[src/rtl/program_store_pkg.sv]
// Shared definitions for the program store: instruction opcodes and FSM state type.
package program_store_pkg;

  localparam logic [3:0] OpLda  = 4'b0000;
  localparam logic [3:0] OpLdb  = 4'b0001;
  localparam logic [3:0] OpLdo  = 4'b0010;
  localparam logic [3:0] OpLdsa = 4'b0011;
  localparam logic [3:0] OpLdsb = 4'b0100;
  localparam logic [3:0] OpLsh  = 4'b0101;
  localparam logic [3:0] OpRsh  = 4'b0110;
  localparam logic [3:0] OpClr  = 4'b0111;
  localparam logic [3:0] OpSnza = 4'b1000;
  localparam logic [3:0] OpSnzs = 4'b1001;
  localparam logic [3:0] OpAdd  = 4'b1010;
  localparam logic [3:0] OpSub  = 4'b1011;
  localparam logic [3:0] OpXor  = 4'b1110;

  typedef enum logic {StFill, StReady} state_e;

endpackage

[src/rtl/program_store_if.sv]
// Fetch, load and clear signals of the program store.
//   master: requester side (drives fetch/load/clear requests)
//   slave : store side (returns fetched word, load handshake, busy)
interface program_store_if #(
  parameter int unsigned DATA_WIDTH = 4,
  parameter int unsigned ADDR_WIDTH = 8
);
  logic                  fetchEnIn;
  logic [ADDR_WIDTH-1:0] addressIn;
  logic [DATA_WIDTH-1:0] dataOut;
  logic                  dataValidOut;
  logic                  loadValidIn;
  logic [ADDR_WIDTH-1:0] loadAddrIn;
  logic [DATA_WIDTH-1:0] loadDataIn;
  logic                  loadReadyOut;
  logic                  loadErrOut;
  logic                  clearReqIn;
  logic                  busyOut;

  modport master (
    output fetchEnIn, addressIn, loadValidIn, loadAddrIn, loadDataIn, clearReqIn,
    input  dataOut, dataValidOut, loadReadyOut, loadErrOut, busyOut
  );

  modport slave (
    input  fetchEnIn, addressIn, loadValidIn, loadAddrIn, loadDataIn, clearReqIn,
    output dataOut, dataValidOut, loadReadyOut, loadErrOut, busyOut
  );
endinterface

[src/rtl/program_store_mem.sv]
// Program word array: one synchronous write port, one synchronous read port.
//   we/waddr/wdata : write port
//   re/raddr/rdata : read port; rdata updates only when re is set, holds otherwise
// Reads return the word stored before a same-edge write. The array has no reset.
module program_store_mem #(
  parameter int unsigned DATA_WIDTH = 4,
  parameter int unsigned DEPTH      = 32,
  parameter int unsigned IDX_WIDTH  = 5
) (
  input  logic                  clk,
  input  logic                  we,
  input  logic [IDX_WIDTH-1:0]  waddr,
  input  logic [DATA_WIDTH-1:0] wdata,
  input  logic                  re,
  input  logic [IDX_WIDTH-1:0]  raddr,
  output logic [DATA_WIDTH-1:0] rdata
);
  logic [DATA_WIDTH-1:0] mem_q [DEPTH];

  always_ff @(posedge clk) begin
    if (we) mem_q[waddr] <= wdata;
    if (re) rdata <= mem_q[raddr];
  end
endmodule

[src/rtl/program_store.sv]
// Program store: instruction memory filled with NOP_WORD after reset or on a clear
// request, loaded word by word, and fetched with one cycle of latency.
//   clk, rst_n : clock and synchronous active-low reset
//   bus        : fetch / load / clear interface (slave side)
module program_store
  import program_store_pkg::*;
#(
  parameter int unsigned           DATA_WIDTH = 4,
  parameter int unsigned           ADDR_WIDTH = 8,
  parameter int unsigned           DEPTH      = 32,
  parameter logic [DATA_WIDTH-1:0] NOP_WORD   = DATA_WIDTH'(OpClr)
) (
  input logic            clk,
  input logic            rst_n,
  program_store_if.slave bus
);
  localparam int unsigned IdxW = (DEPTH > 1) ? $clog2(DEPTH) : 1;
  localparam logic [ADDR_WIDTH:0]   DepthW  = (ADDR_WIDTH + 1)'(DEPTH);
  localparam logic [ADDR_WIDTH-1:0] LastIdx = ADDR_WIDTH'(DEPTH - 1);

  state_e                state_q, state_d;
  logic [ADDR_WIDTH-1:0] cnt_q, cnt_d;
  logic                  valid_q;
  logic                  mem_sel_q;  // dataOut comes from the array, else NOP_WORD
  logic                  err_q;

  logic                  ready, fill;
  logic                  fetch_fire, load_fire;
  logic                  fetch_in_range, load_in_range;
  logic                  mem_we, mem_re;
  logic [IdxW-1:0]       mem_waddr;
  logic [DATA_WIDTH-1:0] mem_wdata, mem_rdata;

  assign ready          = (state_q == StReady);
  assign fill           = (state_q == StFill);
  assign fetch_fire     = bus.fetchEnIn & ready;
  assign load_fire      = bus.loadValidIn & ready;
  assign fetch_in_range = ({1'b0, bus.addressIn} < DepthW);
  assign load_in_range  = ({1'b0, bus.loadAddrIn} < DepthW);

  // Sweep owns the write port in FILL; loads can only fire in READY.
  assign mem_we    = fill | (load_fire & load_in_range);
  assign mem_waddr = fill ? cnt_q[IdxW-1:0] : bus.loadAddrIn[IdxW-1:0];
  assign mem_wdata = fill ? NOP_WORD : bus.loadDataIn;
  assign mem_re    = fetch_fire & fetch_in_range;

  program_store_mem #(
    .DATA_WIDTH (DATA_WIDTH),
    .DEPTH      (DEPTH),
    .IDX_WIDTH  (IdxW)
  ) u_mem (
    .clk   (clk),
    .we    (mem_we),
    .waddr (mem_waddr),
    .wdata (mem_wdata),
    .re    (mem_re),
    .raddr (bus.addressIn[IdxW-1:0]),
    .rdata (mem_rdata)
  );

  always_comb begin
    state_d = state_q;
    cnt_d   = cnt_q;
    unique case (state_q)
      StFill: begin
        cnt_d = cnt_q + 1'b1;
        if (cnt_q == LastIdx) begin
          state_d = StReady;
          cnt_d   = '0;
        end
      end
      StReady: begin
        if (bus.clearReqIn) begin
          state_d = StFill;
          cnt_d   = '0;
        end
      end
    endcase
  end

  always_ff @(posedge clk) begin
    if (!rst_n) begin
      state_q   <= StFill;
      cnt_q     <= '0;
      valid_q   <= 1'b0;
      mem_sel_q <= 1'b0;
      err_q     <= 1'b0;
    end else begin
      state_q <= state_d;
      cnt_q   <= cnt_d;
      valid_q <= fetch_fire;
      if (fetch_fire) mem_sel_q <= fetch_in_range;
      err_q   <= load_fire & ~load_in_range;
    end
  end

  assign bus.dataOut      = mem_sel_q ? mem_rdata : NOP_WORD;
  assign bus.dataValidOut = valid_q;
  assign bus.loadReadyOut = ready;
  assign bus.loadErrOut   = err_q;
  assign bus.busyOut      = fill;
endmodule

[src/flat_wrapper.sv]
// flat-port wrapper written by rule: the top's interface ports become plain ports
module program_store_flat import program_store_pkg::*;
#(
  parameter int unsigned           DATA_WIDTH = 4,
  parameter int unsigned           ADDR_WIDTH = 8,
  parameter int unsigned           DEPTH      = 32,
  parameter logic [DATA_WIDTH-1:0] NOP_WORD   = DATA_WIDTH'(OpClr)
)
  (clk, rst_n, bus_fetchEnIn, bus_addressIn, bus_loadValidIn, bus_loadAddrIn, bus_loadDataIn, bus_clearReqIn, bus_dataOut, bus_dataValidOut, bus_loadReadyOut, bus_loadErrOut, bus_busyOut);
  program_store_if #(.DATA_WIDTH(DATA_WIDTH), .ADDR_WIDTH(ADDR_WIDTH)) bus_i ();
  input logic clk;
  input logic rst_n;
  input wire logic [$bits(bus_i.fetchEnIn)-1:0] bus_fetchEnIn;
  input wire logic [$bits(bus_i.addressIn)-1:0] bus_addressIn;
  input wire logic [$bits(bus_i.loadValidIn)-1:0] bus_loadValidIn;
  input wire logic [$bits(bus_i.loadAddrIn)-1:0] bus_loadAddrIn;
  input wire logic [$bits(bus_i.loadDataIn)-1:0] bus_loadDataIn;
  input wire logic [$bits(bus_i.clearReqIn)-1:0] bus_clearReqIn;
  output wire logic [$bits(bus_i.dataOut)-1:0] bus_dataOut;
  output wire logic [$bits(bus_i.dataValidOut)-1:0] bus_dataValidOut;
  output wire logic [$bits(bus_i.loadReadyOut)-1:0] bus_loadReadyOut;
  output wire logic [$bits(bus_i.loadErrOut)-1:0] bus_loadErrOut;
  output wire logic [$bits(bus_i.busyOut)-1:0] bus_busyOut;
  assign bus_i.fetchEnIn = bus_fetchEnIn;
  assign bus_i.addressIn = bus_addressIn;
  assign bus_i.loadValidIn = bus_loadValidIn;
  assign bus_i.loadAddrIn = bus_loadAddrIn;
  assign bus_i.loadDataIn = bus_loadDataIn;
  assign bus_i.clearReqIn = bus_clearReqIn;
  assign bus_dataOut = bus_i.dataOut;
  assign bus_dataValidOut = bus_i.dataValidOut;
  assign bus_loadReadyOut = bus_i.loadReadyOut;
  assign bus_loadErrOut = bus_i.loadErrOut;
  assign bus_busyOut = bus_i.busyOut;
  program_store #(.DATA_WIDTH(DATA_WIDTH), .ADDR_WIDTH(ADDR_WIDTH), .DEPTH(DEPTH), .NOP_WORD(NOP_WORD)) u_core (.clk(clk), .rst_n(rst_n), .bus(bus_i));
endmodule
[config.mk]
export PLATFORM = ihp-sg13g2
export DESIGN_NAME = program_store_flat
export DESIGN_NICKNAME = d
export VERILOG_FILES = /design/src/rtl/program_store_pkg.sv /design/src/rtl/program_store_if.sv /design/src/rtl/program_store_mem.sv /design/src/rtl/program_store.sv /design/src/flat_wrapper.sv
export SDC_FILE = /design/constraint.sdc
export NUM_CORES = 1
export LEC_CHECK = 0
export BUFFER_PORTS_ARGS = -buffer_cell sg13g2_buf_4
export CAP_MARGIN = 20
export CORE_ASPECT_RATIO = 1.75
export CORE_MARGIN = 35
export CORE_UTILIZATION = 61
export DETAILED_ROUTE_END_ITERATION = 8
export PLACE_DENSITY = 0.87
export RECOVER_POWER = 100
export SKIP_LAST_GASP = 1
export SLEW_MARGIN = 20
export SYNTH_ARGS = -nofsm -noshare
export SYNTH_HDL_FRONTEND = slang
export SYNTH_SLANG_ARGS = --single-unit
[constraint.sdc]
create_clock -name clk -period 1.3 [get_ports clk]
set_input_delay 0.13 -clock clk [delete_from_list [all_inputs] [get_ports clk]]
set_output_delay 0.13 -clock clk [all_outputs]
set_load 0.005 [all_outputs]
Word level (Yosys, flattened, before mapping):

Memory sizes are Yosys's and may differ from the RTL's. A register that Yosys moved wholly into a read port is not among the register bits.
Cells that the tools add are included.

* register bits: 12
* memory bits (writable): 128
* input port bits: 25
* output and inout port bits: 8
* word-level logic and storage cells: 30
* memories: 1

* add/subtract/negate cells: 1
* order comparisons: 2
* equality and inequality tests: 2
* muxes and demuxes: 11
* bitwise gates (word level): 8

Memory list
* u_core.u_mem.mem_q: depth 32, bits a word 4, read ports 1, clocked after memory_dff 1, wr ports 1, RTL line program_store_mem.sv:18 `logic [DATA_WIDTH-1:0] mem_q [DEPTH];`

Operators with widths (number)
* less-than comparator 8 x 6 -> 1 bit, second input constant: 2
* two-way mux 8 bit: 2
* one-hot mux 8 bit (2 select lines): 1
* adder 8 x 1 -> 8 bit, second input constant: 1
* == test 8 x 5 -> 1 bit, second input constant: 1
* two-way mux 4 bit: 2
* bitwise AND 1 bit: 5
* two-way mux 5 bit: 1
* two-way mux 1 bit: 4
* != test 2 bit, second input constant: 1
* NOT 1 bit: 2
* one-hot mux 1 bit (2 select lines): 1
* bitwise OR 1 bit: 1

Longest topological paths before layout:

Gate-level depths: netlist of the first run.

* word-level depth: 5
* mapped depth: 8

Hierarchy:

From an unflattened synthesis of the first run, not the netlist that was laid out.

* cells, all modules: 500
* area total of the unflattened synthesis: 12811.4 µm²

By module, submodules not included
* program_store_mem: instances 1, cells an instance 412, area an instance 11496.0 µm²
* program_store: instances 1, cells an instance 88, area an instance 1315.4 µm²

Worst setup path before layout of the first run:

Ideal clock, no wire load.

* path kind: reg2reg
* from: reg u_core.state_q (netlist: u_core.bus.loadReadyOut)
* to: mem u_core.u_mem.mem_q[2][0]
* library setup time: 122 ps
* data arrival time: 997 ps
* setup slack: 181 ps
* stages on the path, launching flop included: 8
* path buffers: 2
* clock period less this slack: 1119 ps
* cells stage by stage: dfrbpq_1 buf_8 nor2b_2 a22oi_1 or2_1 buf_2 nor2_2 mux2_1

* cells in the longest elaborated chain, start to end: 5

Ends and longest elaborated chain
* start: declaration: RTL line program_store.sv:21 `state_e state_q, state_d;`
* start signal: assignment: RTL line program_store.sv:83 `state_q <= StFill;`
* start signal: assignment: RTL line program_store.sv:89 `state_q <= state_d;`
* bitwise AND 1 bit: RTL line program_store.sv:37 `assign load_fire = bus.loadValidIn & ready;`
* bitwise AND 1 bit: RTL line program_store.sv:42 `assign mem_we = fill | (load_fire & load_in_range);`
* bitwise OR 1 bit: RTL line program_store.sv:42
* two-way mux 1 bit: RTL line program_store_mem.sv:21 `if (we) mem_q[waddr] <= wdata;`
* two-way mux 1 bit (not written as such): RTL line program_store_mem.sv:21
* end: declaration: RTL line program_store_mem.sv:18

Parallel ways exist; a longest one is shown, timed or not.

Worst setup path in the final report of the first run:

* from: reg u_core.state_q (netlist: u_core.bus.loadReadyOut)
* to: mem u_core.u_mem.mem_q[1][3]

The elaborated chain is that of the path after synthesis.

==> run summary, run 1 <==
- **synthesized-area fraction occupied by ao, oa, aoi and oai cells** 0.06205
- **number of antenna violations at the first check in global routing** 0
- **most numerous cell types in the synthesized netlist** 144 x sg13g2_dfrbpq_1, 137 x sg13g2_mux2_1, 59 x sg13g2_o21ai_1, 56 x sg13g2_nand2b_1
- **count of different cell masters after synthesis** 31
- **top cells by area in the synthesized netlist** sg13g2_dfrbpq_1 54%, sg13g2_mux2_1 19%, sg13g2_mux4_1 5.8%
- **post-synth top area share** 0.5363
- **placed cell count** 788
- **number of synthesized register bits** 144
- **layout cell share with drive strength beyond 1** 0.1903
- **die boundary width** 181.0 um
- **worst hold path endpoint** u_core.u_mem.rdata[3]
- **max-slew violation count** 0
- **RR Startpoint** u_core.bus.loadReadyOut
- **worst reg-to-reg setup slack** 0.02 ns
- **die area** 0.04783 mm2
- **clock sink total** 144
- **total cell area at the placement stage** 0.01487 mm2
- **total half-perimeter wirelength after legalization and detailed placement** 19920 um
- **main combinational cell family by area after synthesis** multiplexers
- **DR WL Metal4** 1444 um
- **Skew-Pair Late Insertion Delay** 0.37 ns
- **maximum number of pins on one net before global-route repair** 17
- **power density over the cells** 743.8 mW/mm2
- **type of the setup path with the least slack** reg2reg
- **reg2reg path depth** 6
- **worst-case headroom to the max-slew limit** 0.8700
- **period utilization** 0.9879
- **Yosys warning count** 1
- **logic depth of the worst path, buffers included** 6
- **Crit. End Element** flip-flop
- **clock slew at the register clock pins of the worst setup and hold paths** 0.03 ns
- **number of standard cells after synthesis** 599
- **maximum resistive drop on vdd** 0.01125 V
- **Final Critical Period** 1.284 ns
- **design area** 0.01663 mm2
- **gate family responsible for the most delay along the worst path** simple AND/OR/NAND/NOR gates
- **Worst Path Max Fanout** 7
- **core box area** 0.02096 mm2
- **fraction of the mapped netlist area in simple logic gates** 0.1141
- **post-route insts no fill** 862
- **final cell utilization of the core** 0.7936
- **Slew @ Worst Pin** 0.3260 ns
- **floorplan die height** 264.3 um
- **maximum clock frequency** 778.7 MHz
- **Hold Path Cell Cnt** 3
- **Fin. Hold Viols** 0
- **violated checks** max-fanout violations
- **drt drc** 0
- **vias in the first global route** 5263
- **clk buf depth** 3
- **well tap count** 0
- **count of TritonRoute iterations in the first routing pass** 4
- **Min Hold Slack** 0.04789 ns
- **CTS H-Tree Depth** 5
- **number of clock buffers inserted by TritonCTS** 49
- **number of nets at the end of the flow** 873
- **Post-Syn Area per Cell** 21.96 um2
- **Remaining Overflow, GRT** 0
- **total via count in the routed design** 5398
- **most instantiated flip-flop cell in the synthesis netlist** sg13g2_dfrbpq_1
- **total power consumption of the routed design** 12.37 mW
- **cells along the critical path** buf_1 -> inv_4 -> nand3b_1 -> a21o_1 -> nor2_2 -> mux2_1
- **clock tree from TritonCTS** done
- **worst hold start** bus_addressIn[4]
- **Hold Path Class** in2reg
- **Initial Utilization** 0.6277
- **result of the run** finished, violations left
- **routed length on Metal2** 15640 um
- **Row Count** 50
- **leakage power figure** 420.8 nW
- **Avg Vias per Cell** 6.262
- **count of final setup violators** 0
- **endpoint required time on the critical path** 1.55 ns
- **critical path data arrival time** 1.53 ns
- **residual antenna-violating net count after detailed routing** 0
- **mux share of post-synthesis cell area** 0.2469
- **unrepaired setup endpoints after global routing** true
- **Crit-path slowest cell** sg13g2_a21o_1
- **xor/xnor share of the synthesized area** 0
- **type of origin of the critical path** flip-flop
- **violation count after the first detailed-routing iteration** 383
- **global-route wire length before repair** 39640 um
- **overall track demand over capacity in global routing** 0.07428
- **pins over their fanout limit** 1
- **crit path buf inv count** 2
- **library cell with the largest summed area after synthesis** sg13g2_dfrbpq_1
- **number of top-level pins** 33
- **FF-to-FF End** u_core.u_mem.mem_q[1][3]
- **Cell Area, Synth** 0.01315 mm2
- **Antenna Cells** 0
- **DRT Wirelength** 26520 um
- **total Metal3 wirelength after detailed routing** 9441 um
- **area growth from synthesis to layout** 26.43%
- **share of synthesized area occupied by flip-flops and latches** 0.5363
- **GPL Wtd Cong** 0.5276
- **PortBufs** 32
- **skew final** 0.009144 ns
- **CP max stage delay** 0.22 ns
- **# Max-Cap Violations** 0
- **cell at the root of the clock tree** sg13g2_buf_8
- **most frequently used cell type in the post-synthesis netlist** sg13g2_dfrbpq_1
- **wire length per cell after detailed routing** 30.77 um
what timing repair did:
item,in CTS,in global routing
setup endpoints to repair,2,105
hold buffers,4,0
setup buffers,0,6
pin swaps,1,6
endpoints found under the hold margin,1,0
resized for setup,1,3
per-layer routing:
| layer | share of wire | vias to the layer above | GRT usage |
|---|---|---|---|
| Metal5 | 0 | - | 0 |
| Metal4 | 0.054 | 0 | 0.003040 |
| Metal3 | 0.36 | 204 | 0.09142 |
| Metal2 | 0.59 | 2578 | 0.2180 |
| Metal1 | - | 2616 | - |
worst register-to-register path: cells and delay by family (launching register included):
family	cells	stage delay, ns
AOI/OAI and AO/OA	1	0.22
buffers and inverters	2	0.14
DFF	1	0.20
muxes	1	0.21
and+or+nand+nor	2	0.39
cell usage in the layout (no fill, tap or decap), types with 5 or more instances in the layout:
| master | netlist | final |
|---|---|---|
| sg13g2_buf_2 | 22 | 13 |
| sg13g2_inv_1 | 5 | 21 |
| sg13g2_o21ai_1 | 59 | 59 |
| sg13g2_nand2b_1 | 56 | 56 |
| sg13g2_nor2_2 | 14 | 14 |
| sg13g2_buf_16 | 0 | 16 |
| sg13g2_buf_8 | 4 | 47 |
| sg13g2_mux4_1 | 20 | 20 |
| sg13g2_a21oi_1 | 12 | 12 |
| sg13g2_a22oi_1 | 6 | 6 |
| sg13g2_buf_4 | 4 | 40 |
| sg13g2_mux2_1 | 137 | 137 |
| sg13g2_nand3_1 | 8 | 8 |
| sg13g2_a21o_1 | 5 | 5 |
| sg13g2_nand2_2 | 22 | 22 |
| sg13g2_and2_1 | 6 | 5 |
| sg13g2_buf_1 | 19 | 33 |
| sg13g2_tiehi | 1 | 144 |
| sg13g2_nor2_1 | 16 | 16 |
| sg13g2_dfrbpq_1 | 144 | 143 |
| sg13g2_nand2_1 | 11 | 11 |
worst max-delay path by stage:
stage / startpoint / to / slack (ns)
5_1_grt: u_core.bus.loadReadyOut / u_core.u_mem.mem_q[19][2] / -0.02
4_1_cts: u_core.bus.loadReadyOut / u_core.u_mem.mem_q[18][3] / 0.004
6_report: u_core.bus.loadReadyOut / u_core.u_mem.mem_q[1][3] / 0.02
3_5_place_dp: bus_addressIn[0] / u_core.u_mem.rdata[0] / -0.07
3_3_place_gp: bus_addressIn[0] / u_core.u_mem.rdata[0] / 0.03
2_1_floorplan: u_core.bus.loadReadyOut / u_core.u_mem.mem_q[2][0] / 0.18
report_power, final:
part	total [mW]	switching, mW	internal (mW)
logic	0.707	0.326	0.381
clock network	5.30	1.62	3.68
registers	6.36	0.0940	6.27
total	12.4	2.04	10.3
metrics by stage:
stage                     TNS (ns)  setup WS, ns
after floorplan                  0        0.1807
after CTS                        0      0.004353
final                            0       0.01575
after global routing       -0.1245      -0.01912
after detailed placement  -0.06935      -0.06581
after global placement           0       0.02695
logic make-up (layout without fill, tap and decap cells):
| kind of cell | count (synthesis) | in the layout |
|---|---|---|
| muxes | 157 | 157 |
| DFF | 144 | 144 |
| and+or+nand+nor | 157 | 157 |
| AOI/OAI and AO/OA | 85 | 85 |
| other | 1 | 144 |
| buffers and inverters | 55 | 175 |
registers in the layout, indices dropped and copies added, names as in the netlist:
name,count
u_core.bus.loadReadyOut,1
u_core.bus.dataValidOut,1
u_core.u_mem.mem_q,128
u_core.bus.loadErrOut,1
u_core.mem_sel_q,1
u_core.u_mem.rdata,4
u_core.cnt_q,8
area by class of cell:
class / count / area (um2)
Tie cell: 144 / 1045
Fill cell: 721 / 4326
Multi-Input combinational cell: 399 / 5567
Sequential cell: 144 / 7056
Timing Repair Buffer: 104 / 1334
Clock inverter: 16 / 87.09
Clock buffer: 49 / 1504
Inverter: 6 / 38.10
No activity file was read; power rests on OpenSTA's default activity.
==> run 2, diff against run 1 <==
--- a/config.mk
+++ b/config.mk
@@ -9,9 +9,9 @@
 export CAP_MARGIN = 20
 export CORE_ASPECT_RATIO = 1.75
 export CORE_MARGIN = 35
-export CORE_UTILIZATION = 61
+export CORE_UTILIZATION = 37
 export DETAILED_ROUTE_END_ITERATION = 8
-export PLACE_DENSITY = 0.87
+export PLACE_DENSITY = 0.59
 export RECOVER_POWER = 100
 export SKIP_LAST_GASP = 1
 export SLEW_MARGIN = 20
==> constraint.sdc (replaced) <==
create_clock -name clk -period 1.6 [get_ports clk]
set_input_delay 0.16 -clock clk [delete_from_list [all_inputs] [get_ports clk]]
set_output_delay 0.16 -clock clk [all_outputs]
set_load 0.005 [all_outputs]
==> run 2 against run 1 <==
Against the previous run: the run still ends with max-fanout violations unresolved; setup slack gained 0.18 ns; total power shrank 19%; first-iteration DRC count shrank 40%; sequential power shrank 19%; flip-flop and latch count is the same; global-route usage shrank 2.5 points; combinational power shrank 27%; clock power shrank 19%.
==> run summary, run 2 (same netlist as run 1, synthesis figures left out) <==
- **result of the run** finished, violations left
- **die area** 0.06789 mm2, +42%
- **total via count in the routed design** 4891, -9.4%
- **well tap count** 0, unchanged
- **logic depth of the worst path, buffers included** 6, unchanged
- **cell at the root of the clock tree** sg13g2_buf_8
- **PortBufs** 32, unchanged
- **wire length per cell after detailed routing** 29.24 um, -5.0%
- **worst-case headroom to the max-slew limit** 0.8888, +0.01878
- **flip-flop count of the largest register after layout** 128, unchanged
- **CP max stage delay** 0.23 ns, about the same
- **Slew @ Worst Pin** 0.2789 ns, -0.04710 ns
- **violated checks** max-fanout violations
- **Post-CTS Setup Inserts** 0, unchanged
- **hold buffer count at CTS** 3, -1
- **DRT Wirelength** 24910 um, -6.1%
- **number of top-level pins** 33, unchanged
- **period utilization** 0.8749, -0.1130
- **launch point of the worst path** u_core.bus.loadReadyOut
- **leakage power figure** 1272 nW, +200%
- **design area** 0.01620 mm2, -2.6%
- **Metal2 routing resource usage after global routing** 0.1312, -0.08671
- **total half-perimeter wirelength after legalization and detailed placement** 19790 um, -0.67%
- **count of final setup violators** 0, unchanged
- **endpoint required time on the critical path** 1.85 ns, +0.30 ns
- **floorplan die height** 319.4 um, +21%
- **GPL Wtd Cong** 0.5145, -2.5%
- **Final Critical Period** 1.400 ns, +0.1156 ns
- **Remaining Overflow, GRT** 0, unchanged
- **core box area** 0.03491 mm2, +67%
- **number of antenna violations at the first check in global routing** 0, unchanged
- **layer with the highest usage** Metal2
- **type of origin of the critical path** flip-flop
- **skew final** 0.008197 ns, -0.0009477 ns
- **pins over their fanout limit** 1, unchanged
- **Antenna Cells** 0, unchanged
- **clock sink total** 144, unchanged
- **total cell area at the placement stage** 0.01465 mm2, -1.4%
- **Row Count** 65, +30%
- **global-route wire length before repair** 37350 um, -5.8%
- **worst hold start** bus_loadAddrIn[5]
- **type of the setup path with the least slack** reg2reg
- **Hold Path Class** in2reg
- **area growth from synthesis to layout** 23.16%
- **Fin. Hold Viols** 0, unchanged
- **top library cells by usage in the layout, fill and taps aside** 144 x sg13g2_dfrbpq_1, 144 x sg13g2_tiehi, 137 x sg13g2_mux2_1
- **Avg Vias per Cell** 5.741, -8.3%
- **Crit-path slowest cell** sg13g2_dfrbpq_1
- **RR Startpoint** u_core.bus.loadReadyOut
- **final cell utilization of the core** 0.4641, -0.3295
- **FF-to-FF End** u_core.u_mem.mem_q[5][2]
- **# Max-Cap Violations** 0, unchanged
- **number of clock buffers inserted by TritonCTS** 49, unchanged
- **Min Hold Slack** 0.02470 ns, -0.02319 ns
- **power density over the cells** 615.8 mW/mm2, -17%
- **biggest registers after layout** u_core.u_mem.mem_q (128), u_core.cnt_q (8), u_core.u_mem.rdata (4)
- **register with the most flip-flops** u_core.u_mem.mem_q
- **count of TritonRoute iterations in the first routing pass** 4, unchanged
- **clock tree from TritonCTS** done
- **reg2reg path depth** 6, unchanged
- **Initial Utilization** 0.3768, -0.2509
- **Crit. End Element** flip-flop
- **residual antenna-violating net count after detailed routing** 0, unchanged
- **gate family responsible for the most delay along the worst path** simple AND/OR/NAND/NOR gates
- **overall track demand over capacity in global routing** 0.04920, -0.02508
- **grt Metal3 use** 0.07144, -0.01999
- **CTS H-Tree Depth** 5, unchanged
- **cells along the critical path** buf_1 -> nor2b_1 -> a21o_1 -> and2_1 -> nand2_1 -> mux2_1
- **drt drc** 0, unchanged
- **post-CTS sizing** 0, -1
- **Skew-Pair Late Insertion Delay** 0.37 ns, about the same
- **crit path buf inv count** 1, -1
- **number of nets at the end of the flow** 863, -1.1%
- **max-slew violation count** 0, unchanged
- **total power consumption of the routed design** 9.976 mW, -19%
- **worst reg-to-reg setup slack** 0.20 ns, +0.18 ns
- **Global Route Metal4 Usage** 0, -0.003040
- **layout cell share with drive strength beyond 1** 0.1256, -0.06467
- **violation count after the first detailed-routing iteration** 229, -40%
- **Worst Path Max Fanout** 8, +1
- **clk buf depth** 3, unchanged
- **endpoint of the worst setup timing path** u_core.u_mem.mem_q[5][2]
- **clock slew at the register clock pins of the worst setup and hold paths** 0.03 ns, about the same
- **vias in the first global route** 5195, -1.3%
- **die boundary width** 212.5 um, +17%
- **critical path data arrival time** 1.65 ns, +0.12 ns
- **Setup Total Neg Slack** 0 ns, unchanged
- **unrepaired setup endpoints after global routing** false
- **maximum clock frequency** 714.4 MHz, -8.3%
- **maximum number of pins on one net before global-route repair** 17, unchanged
- **maximum resistive drop on vdd** 0.007695 V, -32%
==> run 2: metrics by stage <==
step | setup WS (ns) | std cells
after global routing | 0.07344 | 852
after global placement | 0.2570 | 784
final | 0.2001 | 852
after detailed placement | 0.2500 | 784
after CTS | 0.2282 | 852
after floorplan | 0.4807 | 742
==> run 2: worst min path at each step <==
stage / depth (start not counted) / endpoint
after global placement: 2 / u_core.u_mem.rdata[0]
after detailed placement: 2 / u_core.u_mem.rdata[0]
final: 3 / u_core.bus.loadErrOut
after global routing: 3 / u_core.bus.loadErrOut
after CTS: 3 / u_core.bus.loadErrOut
after floorplan: 2 / u_core.mem_sel_q
==> run 2: power by group <==
group          switching, mW  internal, mW
Combinational          0.232         0.283
Sequential            0.0752          5.09
Clock                   1.30          2.99
Total                   1.61          8.37
==> run 2: final cells by class <==
cell class              count  area, um2
fillers                  2017      18710
flip-flops and latches    144       7054
multi-input cells         399       5478
clock buffers              49       1504
tie cells                 144       1045
repair buffers             94      994.3
clock inverters            16      87.09
inverters                   6      38.10
==> run 2: worst reg2reg max path, stage by stage (launching register included) <==
cell and delay, ns:
sg13g2_dfrbpq_1 0.23, sg13g2_buf_1 0.18, sg13g2_nor2b_1 0.16, sg13g2_a21o_1 0.16, sg13g2_and2_1 0.15, sg13g2_nand2_1 0.22
sg13g2_mux2_1 0.19
==> run 2: layer usage <==
| metal | up-vias | share of wire | wire length (um) |
|---|---|---|---|
| Metal2 | 2229 | 0.59 | 14620 |
| Metal3 | 58 | 0.40 | 9858 |
| Metal4 | 2 | 0.017 | 423 |
| Metal1 | 2602 | - | - |
| Metal5 | - | 0.00056 | 14 |
==> run 3, diff against run 2 <==
--- a/config.mk
+++ b/config.mk
@@ -5,6 +5,7 @@
 export SDC_FILE = /design/constraint.sdc
 export NUM_CORES = 1
 export LEC_CHECK = 0
+export ABC_AREA = 1
 export BUFFER_PORTS_ARGS = -buffer_cell sg13g2_buf_4
 export CAP_MARGIN = 20
 export CORE_ASPECT_RATIO = 1.75
==> run 3 against run 2 <==
Against the previous run: the run still ends with max-fanout violations unresolved; total power rose by 1.8%; clock skew fell by 0.0023 ns; combinational power is 7.2% higher; clock power grew 0.9%; setup slack worse by 0.056 ns; critical path type unchanged.
==> run summary, run 3 <==
- **FF-to-FF End** u_core.u_mem.mem_q[26][1]
- **flip-flop count of the largest register after layout** 128, unchanged
- **Antenna Cells** 0, unchanged
- **vias in the first global route** 6319, +22%
- **core box area** 0.03514 mm2, +0.68%
- **count of TritonRoute iterations in the first routing pass** 5, +1
- **most frequently used cell type in the post-synthesis netlist** sg13g2_nand2_1
- **pins over their fanout limit** 1, unchanged
- **Row Count** 65, unchanged
- **top library cells by usage in the layout, fill and taps aside** 252 x sg13g2_nand2_1, 144 x sg13g2_dfrbpq_1, 144 x sg13g2_tiehi
- **reg2reg path depth** 8, +2
- **placed cell count** 1079, +38%
- **violation count after the first detailed-routing iteration** 375, +64%
- **type of the setup path with the least slack** reg2reg
- **CTS H-Tree Depth** 5, unchanged
- **post-route insts no fill** 1148, +35%
- **die boundary width** 213.4 um, +0.40%
- **skew final** 0.005923 ns, -0.002274 ns
- **share of synthesized area occupied by flip-flops and latches** 0.5299, -0.006434
- **fraction of the mapped netlist area in simple logic gates** 0.3009, +0.1868
- **Post-Syn Area per Cell** 15.27 um2, -30%
- **Worst Path Max Fanout** 8, unchanged
- **Skew-Pair Late Insertion Delay** 0.37 ns, about the same
- **number of synthesized register bits** 144, unchanged
- **Yosys warning count** 1, unchanged
- **Avg Vias per Cell** 5.762, +0.38%
- **Slew @ Worst Pin** 0.3661 ns, +0.08719 ns
- **wire length per cell after detailed routing** 25.96 um, -11%
- **fill cell total of the finished layout** 2151, +6.6%
- **area growth from synthesis to layout** 24.49%
- **total via count in the routed design** 6615, +35%
- **max-slew violation count** 0, unchanged
- **xor/xnor share of the synthesized area** 0.001090, +0.001090
- **maximum number of pins on one net before global-route repair** 17, unchanged
- **Post-CTS Setup Inserts** 0, unchanged
- **die area** 0.06849 mm2, +0.88%
- **worst hold path endpoint** u_core.bus.loadErrOut
- **endpoint required time on the critical path** 1.83 ns, -0.02 ns
- **Setup Total Neg Slack** 0 ns, unchanged
- **clock sink total** 144, unchanged
- **RR Startpoint** u_core.bus.loadReadyOut
- **Final Critical Period** 1.456 ns, +0.05584 ns
- **leading cell type in the layout, fill and taps excluded** sg13g2_nand2_1
- **post-synth top area share** 0.5299, -0.006434
- **register with the most flip-flops** u_core.u_mem.mem_q
- **number of nets at the end of the flow** 1159, +34%
- **well tap count** 0, unchanged
- **DRT Wirelength** 29800 um, +20%
- **drt drc** 0, unchanged
- **Crit. End Element** flip-flop
- **library cell with the largest summed area after synthesis** sg13g2_dfrbpq_1
- **clk buf depth** 3, unchanged
- **total half-perimeter wirelength after legalization and detailed placement** 22770 um, +15%
- **clock tree from TritonCTS** done
- **top cells by area in the synthesized netlist** sg13g2_dfrbpq_1 53%, sg13g2_nand2_1 13%, sg13g2_o21ai_1 9.1%
- **number of antenna violations at the first check in global routing** 0, unchanged
- **GPL Wtd Cong** 0.4999, -2.8%
- **overall track demand over capacity in global routing** 0.05890, +0.009708
- **number of clock buffers inserted by TritonCTS** 49, unchanged
- **worst-case headroom to the max-slew limit** 0.8540, -0.03478
- **clock slew at the register clock pins of the worst setup and hold paths** 0.03 ns, about the same
- **mux share of post-synthesis cell area** 0, -0.2469
- **number of standard cells after synthesis** 872, +46%
- **maximum clock frequency** 687.0 MHz, -3.8%
- **Hold Path Cell Cnt** 3, unchanged
- **Hold Path Class** in2reg
- **Initial Utilization** 0.3788, +0.002014
- **result of the run** finished, violations left
- **count of different cell masters after synthesis** 29, -6.5%
- **period utilization** 0.9098, +0.03490
- **Cell Area, Synth** 0.01331 mm2, +1.2%
- **# Max-Cap Violations** 0, unchanged
- **PortBufs** 32, unchanged
- **type of origin of the critical path** flip-flop
- **cell at the root of the clock tree** sg13g2_buf_8
- **worst hold start** bus_loadAddrIn[5]
- **biggest registers after layout** u_core.u_mem.mem_q (128), u_core.cnt_q (8), u_core.u_mem.rdata (4)
- **violated checks** max-fanout violations
- **unrepaired setup endpoints after global routing** false
- **most instantiated flip-flop cell in the synthesis netlist** sg13g2_dfrbpq_1
- **critical path data arrival time** 1.69 ns, +0.04 ns
- **main combinational cell family by area after synthesis** simple AND/OR/NAND/NOR gates
- **Remaining Overflow, GRT** 0, unchanged
- **synthesized-area fraction occupied by ao, oa, aoi and oai cells** 0.1098, +0.04778
- **number of top-level pins** 33, unchanged
- **floorplan die height** 320.9 um, +0.47%
- **Fin. Hold Viols** 0, unchanged
- **power density over the cells** 612.5 mW/mm2, -0.53%
- **maximum resistive drop on vdd** 0.01332 V, +73%
- **global-route wire length before repair** 44960 um, +20%
- **most numerous cell types in the synthesized netlist** 234 x sg13g2_nand2_1, 144 x sg13g2_dfrbpq_1, 133 x sg13g2_o21ai_1, 84 x sg13g2_nand3_1, 44 x sg13g2_nor2_1
- **worst reg-to-reg setup slack** 0.14 ns, -0.06 ns
- **residual antenna-violating net count after detailed routing** 0, unchanged
- **layout cell share with drive strength beyond 1** 0.1176, -0.007991
- **count of final setup violators** 0, unchanged
- **leakage power figure** 1238 nW, -2.7%
[run 3: kinds of logic after synthesis]
family | count (synthesis)
AOI/OAI and AO/OA | 158
xor gates and xnor gates | 1
buffers and inverters | 88
DFF | 144
other | 1
and+or+nand+nor | 480
[run 3: worst max path at each step]
| stage | endpoint | depth (start not counted) | slack, ns | startpoint |
|---|---|---|---|---|
| after floorplan | u_core.u_mem.mem_q[10][3] | 8 | 0.49 | u_core.bus.loadReadyOut |
| after detailed placement | u_core.u_mem.mem_q[7][1] | 7 | 0.21 | u_core.bus.loadReadyOut |
| final | u_core.u_mem.mem_q[26][1] | 8 | 0.14 | u_core.bus.loadReadyOut |
| after global routing | u_core.u_mem.mem_q[26][2] | 8 | 0.03 | u_core.bus.loadReadyOut |
| after CTS | u_core.u_mem.mem_q[7][1] | 7 | 0.19 | u_core.bus.loadReadyOut |
| after global placement | u_core.u_mem.mem_q[7][1] | 7 | 0.25 | u_core.bus.loadReadyOut |
[run 3: through the flow]
stage,hold WS [ns],utilization,total power [mW],cell area [um2],worst slack [ns]
floorplan,0.2471,-,5.662,14350,0.4900
global placement,0.2756,0.4265,5.840,14990,0.2487
detailed placement,0.2791,0.4265,5.847,14990,0.2102
CTS,0.01401,0.4737,10.20,16650,0.1859
global route,0.02517,0.4716,10.48,16570,0.03029
finish,0.03244,0.4716,10.15,16570,0.1443
[run 3: final cells by class]
type / instances / area [um2] / share of cell area
sequential: 144 / 7054 / 0.4256
multi-input combinational: 639 / 5418 / 0.3269
clock buffer: 49 / 1504 / 0.09075
timing repair buffer: 110 / 1179 / 0.07116
tie: 144 / 1045 / 0.06305
inverter: 46 / 286.7 / 0.01730
clock inverter: 16 / 87.09 / 0.005255
[run 3: critical path, cell delays in order, from the launching register on]
cell and delay [ns]:
sg13g2_dfrbpq_1 0.19, sg13g2_buf_1 0.16, sg13g2_nor2_2 0.14, sg13g2_a21oi_2 0.06, sg13g2_inv_1 0.05, sg13g2_nand2_1 0.09
sg13g2_nor2_2 0.21, sg13g2_nand2_1 0.26, sg13g2_o21ai_1 0.13
[run 3: metal layers]
metal / up-vias / GRT usage / share of wire / wire [um]
Metal5: - / 0 / 0.00027 / 8
Metal4: 2 / 0.001706 / 0.047 / 1392
Metal3: 193 / 0.08585 / 0.40 / 12050
Metal2: 3048 / 0.1552 / 0.55 / 16340
Metal1: 3372 / - / - / -
[run 3: report_power, final]
part	switching [mW]	internal (mW)
sequential	0.0862	5.18
clock	1.34	2.99
combinational	0.329	0.222
total	1.75	8.40
[run 3: repair_timing]
item	CTS	global route
gates resized for setup	0	0
endpoints found under the hold margin	5	0
hold buffers	4	0
